==> config.mk <==
export PLATFORM = ihp-sg13g2
export DESIGN_NAME = adder_share_ctrl
export DESIGN_NICKNAME = d
export VERILOG_FILES = /design/src/rtl/adder_share_ctrl.sv
export SDC_FILE = /design/constraint.sdc
export NUM_CORES = 1
export LEC_CHECK = 0
export BUFFER_PORTS_ARGS = -buffer_cell sg13g2_buf_4
export CELL_PAD_IN_SITES_DETAIL_PLACEMENT = 1
export CELL_PAD_IN_SITES_GLOBAL_PLACEMENT = 1
export CORE_MARGIN = 20
export CORE_UTILIZATION = 40
export DETAILED_ROUTE_END_ITERATION = 7
export PLACE_DENSITY_LB_ADDON = 0.3
export SYNTH_ARGS = -nofsm -noshare
export SYNTH_HDL_FRONTEND = slang
export SYNTH_SLANG_ARGS = --single-unit
export TNS_END_PERCENT = 1
==> constraint.sdc <==
create_clock -name clk -period 1 [get_ports clk]
set_input_delay 0 -clock clk [delete_from_list [all_inputs] [get_ports clk]]
set_output_delay 0 -clock clk [all_outputs]
set_load 0.1 [all_outputs]
==> src/rtl/adder_share_ctrl.sv <==
// rtl/adder_share_ctrl.sv - shared approximate ripple adder for two requesters (optional ADDER_SHARE_ERR_MON_EN error monitor)
module adder_share_ctrl #(
    parameter int WIDTH       = 16,
    parameter int APPROX_BITS = 11
) (
    input  logic             clk,
    input  logic             rst_n,
    input  logic             req0_valid,
    output logic             req0_ready,
    input  logic [WIDTH-1:0] req0_a,
    input  logic [WIDTH-1:0] req0_b,
    input  logic             req1_valid,
    output logic             req1_ready,
    input  logic [WIDTH-1:0] req1_a,
    input  logic [WIDTH-1:0] req1_b,
`ifdef ADDER_SHARE_ERR_MON_EN
    input  logic             err_clr,
    output logic [WIDTH:0]   err_max,
`endif
    output logic             rsp_valid,
    input  logic             rsp_ready,
    output logic [WIDTH:0]   rsp_sum,
    output logic             rsp_id,
    output logic             busy
);

    typedef enum logic [1:0] {
        S_IDLE = 2'd0,
        S_CALC = 2'd1,
        S_RESP = 2'd2
    } state_t;

    state_t           state_q;
    state_t           state_d;
    logic             last_was1_q;
    logic [WIDTH-1:0] op_a_q;
    logic [WIDTH-1:0] op_b_q;
    logic             op_id_q;
    logic [WIDTH:0]   sum_q;
    logic             id_q;
    logic             accept;
    logic             gnt0;
    logic             gnt1;
    logic             grant;
    logic [WIDTH:0]   approx_sum;

    // Round-robin arbitration: a grant is only possible while the operand slot is free
    always_comb begin
        accept = 1'b0;
        gnt0   = 1'b0;
        gnt1   = 1'b0;
        if (rst_n && (state_q == S_IDLE || (state_q == S_RESP && rsp_ready))) begin
            accept = 1'b1;
        end
        gnt0  = accept && req0_valid && (!req1_valid || last_was1_q);
        gnt1  = accept && req1_valid && (!req0_valid || !last_was1_q);
        grant = gnt0 || gnt1;
    end

    assign req0_ready = gnt0;
    assign req1_ready = gnt1;

    // Next-state logic for IDLE -> CALC -> RESP
    always_comb begin
        state_d = state_q;
        case (state_q)
            S_IDLE: if (grant) state_d = S_CALC;
            S_CALC: state_d = S_RESP;
            S_RESP: if (rsp_ready) state_d = grant ? S_CALC : S_IDLE;
            default: state_d = S_IDLE;
        endcase
    end

    // Ripple adder: low bits pass b through and forward a as the carry, upper bits are exact
    always_comb begin
        logic c;
        approx_sum = '0;
        c          = 1'b0;
        for (int i = 0; i < WIDTH; i++) begin
            if (i < APPROX_BITS) begin
                approx_sum[i] = op_b_q[i];
                c             = op_a_q[i];
            end else begin
                approx_sum[i] = op_a_q[i] ^ op_b_q[i] ^ c;
                c             = (op_a_q[i] & op_b_q[i]) | (c & (op_a_q[i] ^ op_b_q[i]));
            end
        end
        approx_sum[WIDTH] = c;
    end

    // State, operand capture at grant and result capture leaving CALC
    always_ff @(posedge clk) begin
        if (!rst_n) begin
            state_q     <= S_IDLE;
            last_was1_q <= 1'b1;
            op_a_q      <= '0;
            op_b_q      <= '0;
            op_id_q     <= 1'b0;
            sum_q       <= '0;
            id_q        <= 1'b0;
        end else begin
            state_q <= state_d;
            if (grant) begin
                op_a_q      <= gnt1 ? req1_a : req0_a;
                op_b_q      <= gnt1 ? req1_b : req0_b;
                op_id_q     <= gnt1;
                last_was1_q <= gnt1;
            end
            if (state_q == S_CALC) begin
                sum_q <= approx_sum;
                id_q  <= op_id_q;
            end
        end
    end

    assign rsp_valid = (state_q == S_RESP);
    assign rsp_sum   = sum_q;
    assign rsp_id    = id_q;
    assign busy      = (state_q != S_IDLE);

`ifdef ADDER_SHARE_ERR_MON_EN
    logic [WIDTH:0] exact_sum;
    logic [WIDTH:0] err_cur;
    logic [WIDTH:0] err_q;
    logic [WIDTH:0] err_max_q;

    // Exact reference and absolute error of the result being computed
    always_comb begin
        exact_sum = {1'b0, op_a_q} + {1'b0, op_b_q};
        err_cur   = (exact_sum >= approx_sum) ? (exact_sum - approx_sum) : (approx_sum - exact_sum);
    end

    // Track the worst error; a result counts once the consumer takes it
    always_ff @(posedge clk) begin
        if (!rst_n) begin
            err_q     <= '0;
            err_max_q <= '0;
        end else begin
            if (state_q == S_CALC) err_q <= err_cur;
            if (err_clr) begin
                err_max_q <= '0;
            end else if (state_q == S_RESP && rsp_ready && err_q > err_max_q) begin
                err_max_q <= err_q;
            end
        end
    end

    assign err_max = err_max_q;
`endif

endmodule

==> Word level (Yosys, flattened, before mapping) <==
Cells that the tools add are included.
{ "classes": {"n_eq_ne": 4, "n_mux": 7, "bitwise": 25, "reduce_logical": 16} }
{ "op_table": {"columns": ["op", "count"], "rows": [
  ["16-bit 2-to-1 mux", 2],
  ["1-bit bitwise AND", 10],
  ["1-bit bitwise XOR", 10],
  ["1-bit logical AND", 6],
  ["2-bit case mux with 3 select lines", 1],
  ["1-bit bitwise OR", 5],
  ["1-bit logical OR", 4],
  ["2-bit 2-to-1 mux", 2],
  ["1-bit zero test", 3],
  ["2-bit by 1-bit == test with 1-bit output, second input constant", 1],
  ["2-bit == test, second input constant", 1],
  ["2-bit zero test", 1],
  ["1-bit 2-to-1 mux", 2],
  ["2-bit by 1-bit inequality test with 1-bit output, second input constant", 1],
  ["2-bit inequality test, second input constant", 1],
  ["2-bit AND reduction", 1],
  ["2-bit nonzero test", 1]
]} }
{ "totals": {"reg_bits": 54, "in_bits": 69, "output_inout_bits": 22, "wordCells": 59} }

==> Depth between registers and ports, before layout <==
Gate-level depths: netlist (run 1).
{ "logic_depth": {"depth_word": 11, "ltp_mapped": 8, "depth_no_buf": 5} }

==> Worst setup path before layout (run 1) <==
No wires, ideal clock.
{ "synth_timing": {"kind": "register to register", "startpoint": "register state_q[1]", "endpoint": "register state_q[1]", "setup_ns": 0.125, "arrival_ns": 1.107, "required_ns": 0.875, "slack_ns": -0.233, "stages_incl_launch_ff": 4, "n_path_buf": 0, "period_less_slack_ns": 1.233, "path_cell_list": "dfrbpq_1 -> nor2b_1 -> nand2b_1 -> a21oi_1"} }
{ "synth_via": {"elab_chain_cells": 10, "elab_cells_between_ends": 16, "cone_classes": "eq/ne: 4; mux: 2; reduce/logical: 10"} }
{ "synth_rtl": {"columns": ["item", "line_no", "text"], "rows": [
  ["from (decl)", "33", "state_t state_q;"],
  ["from (signal assigned)", "102", "state_q <= state_d;"],
  ["2-bit == test (*)", null, null],
  ["via rsp_valid", "20", "output logic rsp_valid,"],
  ["1-bit logical AND", "52", "if (rst_n && (state_q == S_IDLE || (state_q == S_RESP && rsp_ready))) begin"],
  ["1-bit logical OR", "52", null],
  ["1-bit logical AND", "52", null],
  ["1-bit 2-to-1 mux", "52", null],
  ["1-bit logical AND, on equally long branches (2 in series)", "55, 56", null],
  ["1-bit logical OR", "57", "grant = gnt0 || gnt1;"],
  ["2-bit inequality test (no line)", null, null],
  ["2-bit AND reduction (no line)", null, null]
]} }
The timed path passes the listed nets; every way through them passes the cells marked *.
A chain may end at the register's enable or synchronous reset.

==> Final worst setup path (run 1) <==
{ "layout_timing": {"startpoint": "register state_q[0]", "endpoint": "register op_b_q[8]"} }
{ "layout_via": {"elab_chain_cells": 8, "elab_cells_between_ends": 12, "cone_classes": "eq/ne: 1; mux: 2; reduce/logical: 9"} }
{ "layout_rtl": {"columns": ["item", "line_no", "text"], "rows": [
  ["2-bit == test", "52", null],
  ["1-bit logical AND", "52", null],
  ["1-bit logical OR (*)", "52", null],
  ["1-bit logical AND (*)", "52", null],
  ["1-bit 2-to-1 mux (*)", "52", null],
  ["1-bit logical AND, on equally long branches (2 in series)", "56, 55", null],
  ["16-bit 2-to-1 mux / 1-bit logical OR (equally long branches)", "105, 57", null],
  ["to (signal assigned)", "105", "op_b_q <= gnt1 ? req1_b : req0_b;"],
  ["to (decl)", "37", "logic [WIDTH-1:0] op_b_q;"]
]} }
Every way passes the cells marked *; elsewhere a longest branch is shown, timed or not.

==> flow_metrics.tcl, run 1 <==
set metrics [dict create \
    regToRegStartpoint "state_q[0]$_SDFFE_PN0P_" \
    critPathTopFamily "buffers and inverters" \
    antenna_cells 0 \
    finish.net_count 499 \
    nFillCells 673 \
    synth-seq-cells 44 \
    p_per_area_nw_per_um2 657 \
    routed_via_density 5.17 \
    power.total_w 0.00424 \
    synthDominantAreaCellType "dfrbpq_1" \
    yosys.area_share.simple 0.219 \
    largest_family_of_logic_cells_by_synthesized_area "simple AND/OR/NAND/NOR gates" \
    initial_utilization 0.426 \
    hpwlAfterDp_mm 7.91 \
    yosys.cell_types.count 29 \
    numPortBuffers 70 \
    routabilityCongestion 0.539 \
    hold_viol_final 0 \
    kind_of_start_point_of_the_critical_path "register" \
    synth.top_cells.by_count "dfrbpq_1 (44), nand2_1 (33), o21ai_1 (28)" \
    grt_start_max_net_pins 9 \
    postRouteAntennaNets 0 \
    synth.yosys.seq_area_share 0.497 \
    synthDominantCellAreaShare 0.497 \
    finalWorstPathRequiredPeriod_ns 1.10 \
    synth.area.top_cells "dfrbpq_1 (50%), a21oi_2 (6.7%), o21ai_1 (5.9%)" \
    die_area_um2 20800 \
    syn_area_per_cell_um2 16.7 \
    wl_per_cell_um 24.5 \
    cts.path.max_buffers 2 \
    worst_hold_path_type "input pin to register" \
    slowest_delay_ns 0.21 \
    critical_path.endpoint "op_b_q[8]$_SDFFE_PN0P_" \
    drt_wirelength_mm 10.6 \
    cts_tree "built" \
    muxShareOfSynthArea 0 \
    fp.dieW_um 144 \
    top_level_pins 91 \
    synthXorXnorAreaFrac 0.0234 \
    synth_compound_gate_area_share 0.189 \
    vdd.ir_drop.worst_mv 5.95 \
    drv_fanout 0 \
    fraction_of_final_layout_cells_with_drive_strength_greater_than_1 0.282 \
    worst-endpoint-required_ns 1.11 \
    drtIter0Drc 114 \
    first_pass_grt_wire_length_mm 16.0 \
    first_global_vias 2479 \
    critical_path_startpoint "state_q[0]$_SDFFE_PN0P_" \
    reg2reg_depth 8 \
    worst_r2r_endpoint "op_b_q[8]$_SDFFE_PN0P_" \
    total_cts_buffers 9 \
    critical_path_cell_by_cell "nor2b_2 -> nand4_1 -> buf_8 -> inv_8 -> buf_16 -> buf_1 -> a21oi_2 -> o21ai_1" \
    grt_antenna_before_repair 0 \
    cts_num_sinks 44 \
    timing.setup.critical_path_class "register to register" \
    crit_buf_inv 4 \
    area.growth.synth_to_final_pct 48.7 \
    postSynth.topFlopCell "dfrbpq_1" \
    layout_setup_ws_ns -0.104 \
    tightest_slew_ns 0.209 \
    num_tap_cells 0 \
    final_core_util 0.633 \
    cts_root_buffer_type "buf_4" \
    crit_path_max_fanout 8 \
    synth.most_common_cell "dfrbpq_1" \
    floorplan.rows 26 \
    timing.critical_path.to_type "register" \
    maxCapViolations 0 \
    clock_skew_ns 0.00488 \
    failed_checks "setup timing" \
    max_freq_ghz 0.906 \
    vias 2233 \
    finalSetupViolations 23 \
    netlist_area_um2 4340 \
    power.static_leakage_nw 241 \
    globalRouteTotalUtil 0.0681 \
    critical_path.slowest_cell "nand4_1" \
    final.period_utilization 1.10 \
    core_area_um2 10200 \
    postSynthCellCount 259 \
    clk_latency_ns 0.24 \
    status "finished, violations left" \
    timing.final.max_slew_violations 0 \
    arrival_ns 1.21 \
    timing.critical_path.depth 8 \
    drc 0 \
    synth_warnings 1 \
    fp.dieH_um 144 \
    detailed_router_iteration_count_before_antenna_repair 4 \
    rsz0062_at_grt "true" \
    grt_remaining_overflow 0 \
    worst-r2r-setup-slack_ns -0.10 \
    slew_headroom 0.917 \
    clk_pin_slew_ns 0.05 \
    detailedPlace.worstSlack_ns -0.0884 \
    cts_htree_levels 3 \
]
==> through the flow <==
step / hold slack, ns / cell area, µm² / cells / setup TNS (ns)
6_report: 0.00676 / 6450 / 432 / -1.11
5_1_grt: 0.00139 / 6450 / 432 / -2.70
4_1_cts: 0.00144 / 6400 / 429 / -0.934
3_5_place_dp: 0.199 / 5790 / 391 / -1.23
3_3_place_gp: 0.199 / 5790 / 391 / -0.271
2_1_floorplan: 0.127 / 4650 / 302 / 0
==> worst min path at each step <==
| stage | end | slack, ns | startpoint | cells after the start |
|---|---|---|---|---|
| 5_1_grt | op_a_q[15]$_SDFFE_PN0P_ | 0.001 | req0_a[15] | 4 |
| 4_1_cts | op_b_q[8]$_SDFFE_PN0P_ | 0.001 | req0_b[8] | 4 |
| 3_3_place_gp | op_b_q[12]$_SDFFE_PN0P_ | 0.20 | req1_b[12] | 3 |
| 6_report | op_b_q[7]$_SDFFE_PN0P_ | 0.007 | req0_b[7] | 4 |
| 3_5_place_dp | op_b_q[13]$_SDFFE_PN0P_ | 0.20 | req1_b[13] | 3 |
| 2_1_floorplan | op_a_q[10]$_SDFFE_PN0P_ | 0.13 | req1_a[10] | 2 |
==> area by class of cell <==
class	instances	area (µm²)	share of cell area
inverter	4	36.3	0.00563
clock buffer	9	131	0.0203
tie	44	319	0.0495
sequential	44	2160	0.334
clock inverter	4	21.8	0.00338
multi-input combinational	192	1880	0.292
timing repair buffer	135	1900	0.295
==> what timing repair did <==
item	in CTS	in global routing
hold endpoints to repair	21	1
hold buffers	22	1
setup buffers	3	2
pin swaps	2	4
resized for setup	9	6
endpoints found under the setup margin	24	30
==> power by group <==
part           internal (W)  switching (W)  total (W)
Clock              0.000343       0.000402   0.000744
Combinational      0.000396       0.000472   0.000868
Sequential          0.00255      0.0000744    0.00263
==> placed cells by master (no fill, tap or decap) <==
cell type and count:
buf_4 82, tiehi 44, dfrbpq_1 43, nand2_1 33, o21ai_1 28, nand3_1 27, buf_1 26, dlygate4sd3_1 23
and2_1 22, a21oi_1 22, a21oi_2 21, inv_1 6, buf_8 6, nand2b_1 5, xnor2_1 5, buf_2 5
or2_1 4, nor2_1 4, a221oi_1 3, nor3_1 3, nor2b_2 2, nand4_1 2, nor2b_1 2, xor2_1 2
and4_1 2, a21o_1 2, buf_16 2, inv_8 1, inv_2 1, and2_2 1, or3_1 1, or4_1 1
dfrbpq_2 1
==> worst reg2reg max path: stages (launching register included) <==
cell and delay, ns:
dfrbpq_2 0.20, nor2b_2 0.07, nand4_1 0.21, buf_8 0.15, inv_8 0.04, buf_16 0.08, buf_1 0.08, a21oi_2 0.06
o21ai_1 0.09
==> state kept, by name, indices dropped and copies added (netlist names) <==
register,flops
rsp_id,1
op_a_q,6
op_b_q,16
state_q,2
last_was1_q,1
rsp_sum,17
op_id_q,1
==> cells by family after synthesis <==
kind of cell / Yosys count
simple gates: 109
compound gates: 76
flops: 44
buf+inv: 22
xor+xnor: 7
other cells: 1
==> routing by layer <==
metal,GRT usage,vias to the layer above,wire length (µm)
Metal3,0.106,13,4670
Metal5,0,-,0
Metal1,-,1229,-
Metal2,0.175,991,5870
Metal4,0,0,45
No activity file was read; power rests on OpenSTA's default activity.
==> run 2: changes to the inputs <==
--- a/config.mk
+++ b/config.mk
@@ -8,7 +8,6 @@
 export BUFFER_PORTS_ARGS = -buffer_cell sg13g2_buf_4
 export CELL_PAD_IN_SITES_DETAIL_PLACEMENT = 1
 export CELL_PAD_IN_SITES_GLOBAL_PLACEMENT = 1
-export CORE_MARGIN = 20
 export CORE_UTILIZATION = 40
 export DETAILED_ROUTE_END_ITERATION = 7
 export PLACE_DENSITY_LB_ADDON = 0.3
==> run 2 against run 1 <==
Global-route usage increased by 0.91 points. Non-clock buffer count increased by 8. Clock power about the same. The flow still finishes with violations (setup timing). Sequential share of layout area decreased by 1.1 points. Highest routed layer unchanged. Critical endpoint is now op_b_q[11]$_SDFFE_PN0P_.
==> flow_metrics.tcl, run 2 (same netlist as run 1, synthesis figures left out) <==
set metrics [dict create \
    critical_path_startpoint "state_q[1]$_SDFFE_PN0P_" \
    detailed_router_iteration_count_before_antenna_repair 4 \
    initial_utilization 0.410 \
    fp.dieW_um 139 \
    numPortBuffers 70 \
    number_of_flip_flops_under_the_largest_register_name 17 \
    status "finished, violations left" \
    worst-endpoint-required_ns 1.12 \
    finish.net_count 507 \
    grt_remaining_overflow 0 \
    slew_headroom 0.922 \
    drc 0 \
    clk_latency_ns 0.24 \
    clock_skew_ns 0.0108 \
    vias 2350 \
    floorplan.rows 27 \
    p_per_area_nw_per_um2 643 \
    first_global_vias 2454 \
    routed_via_density 5.34 \
    max_freq_ghz 0.974 \
    nFillCells 688 \
    failed_checks "setup timing" \
    final.period_utilization 1.03 \
    final-instance-count-excl-fill 440 \
    cts_tree "built" \
    worst_hold_path_type "input pin to register" \
    cts_num_sinks 44 \
    maxCapViolations 0 \
    drv_fanout 0 \
    rsz0062_at_grt "true" \
    antenna_cells 0 \
    first_pass_grt_wire_length_mm 16.4 \
    dp.cells 388 \
    crit_path_max_fanout 5 \
    finalWorstPathRequiredPeriod_ns 1.03 \
    hold_viol_final 0 \
    min-delay-start "req0_b[3]" \
    postRouteAntennaNets 0 \
    timing.setup.critical_path_class "register to register" \
    timing.final.max_slew_violations 0 \
    finalSetupViolations 9 \
    hpwlAfterDp_mm 7.59 \
    regToRegStartpoint "state_q[1]$_SDFFE_PN0P_" \
    arrival_ns 1.14 \
    drtIter0Drc 116 \
    mostFrequentLayoutCells "buf_4 (79), tiehi (44), dfrbpq_1 (41)" \
    vdd.ir_drop.worst_mv 11.9 \
    die_area_um2 19400 \
    layout.cells.most_common "buf_4" \
    timing.critical_path.to_type "register" \
    grt_antenna_before_repair 0 \
    area.growth.synth_to_final_pct 54.0 \
    routabilityCongestion 0.543 \
    wl_per_cell_um 25.1 \
    clk_pin_slew_ns 0.05 \
    drt_wirelength_mm 11.1 \
    power.static_leakage_nw 256 \
    total_cts_buffers 9 \
    power.total_w 0.00429 \
    fraction_of_final_layout_cells_with_drive_strength_greater_than_1 0.298 \
    top_level_pins 91 \
    kind_of_start_point_of_the_critical_path "register" \
    cts_root_buffer_type "buf_4" \
    globalRouteTotalUtil 0.0772 \
    fp.dieH_um 139 \
    core_area_um2 10600 \
    cts_htree_levels 3 \
    cts.path.max_buffers 2 \
    num_tap_cells 0 \
    layout_setup_ws_ns -0.0271 \
    grt_start_max_net_pins 9 \
    tightest_slew_ns 0.194 \
]
[run 2: cell types whose count changed in the layout (fill, tap and decap cells not counted), moves of 3 or more]
| cell | delta |
|---|---|
| buf_2 | +6 |
| buf_4 | -3 |
| buf_8 | +3 |
| dlygate4sd3_1 | +10 |
| buf_1 | -9 |
[run 2: per-stage QoR]
step                TNS (ns)  hold slack [ns]  utilization  setup WS [ns]  cell area [µm²]
floorplan                  0            0.127            -        0.00590             4650
global placement           0            0.198        0.546         0.0246             5780
detailed placement   -0.0325            0.198        0.546        -0.0154             5780
CTS                   -0.133         0.000125        0.616        -0.0468             6520
global route           -1.45          0.00365        0.631         -0.113             6680
finish                -0.117           0.0146        0.631        -0.0271             6680
[run 2: area by class of cell]
class                      count  area (µm²)  share of cell area
sequential                    44        2160               0.323
timing repair buffer         143        2130               0.318
multi-input combinational    192        1890               0.282
tie                           44         319              0.0478
clock buffer                   9         131              0.0196
inverter                       4        36.3             0.00543
clock inverter                 4        21.8             0.00326
[run 2: critical path, cell delays in order (launching register included)]
cell and delay (ns):
dfrbpq_1 0.18, nand2b_1 0.07, nand4_1 0.18, buf_8 0.14
buf_1 0.08, and2_1 0.08, a21oi_1 0.10, o21ai_1 0.07
[run 2: routing by layer]
layer / global-route usage / vias up / wire length (µm)
Metal5: 0 / - / 0
Metal4: 0 / 0 / 321
Metal3: 0.111 / 43 / 4470
Metal2: 0.210 / 1064 / 6270
Metal1: - / 1243 / -
[run 2: where the power goes]
group	switching [W]	internal, W
logic	0.000483	0.000435
clock network	0.000400	0.000343
registers	0.0000785	0.00255
[run 2: worst paths after layout]
kind         cells after the start                        to  slack (ns)
max                              7   op_b_q[11]$_SDFFE_PN0P_       -0.03
min                              4    op_b_q[3]$_SDFFE_PN0P_        0.01
max reg2reg                      7   op_b_q[11]$_SDFFE_PN0P_       -0.03
min reg2reg                      2  rsp_sum[13]$_SDFFE_PN0P_        0.30
[run 2: what timing repair did]
action	CTS	global route
pin swaps	7	10
resized for setup	11	17
setup endpoints to repair	14	36
hold buffers	31	2
endpoints found under the hold margin	25	2
setup buffers	4	4
gates cloned	0	0
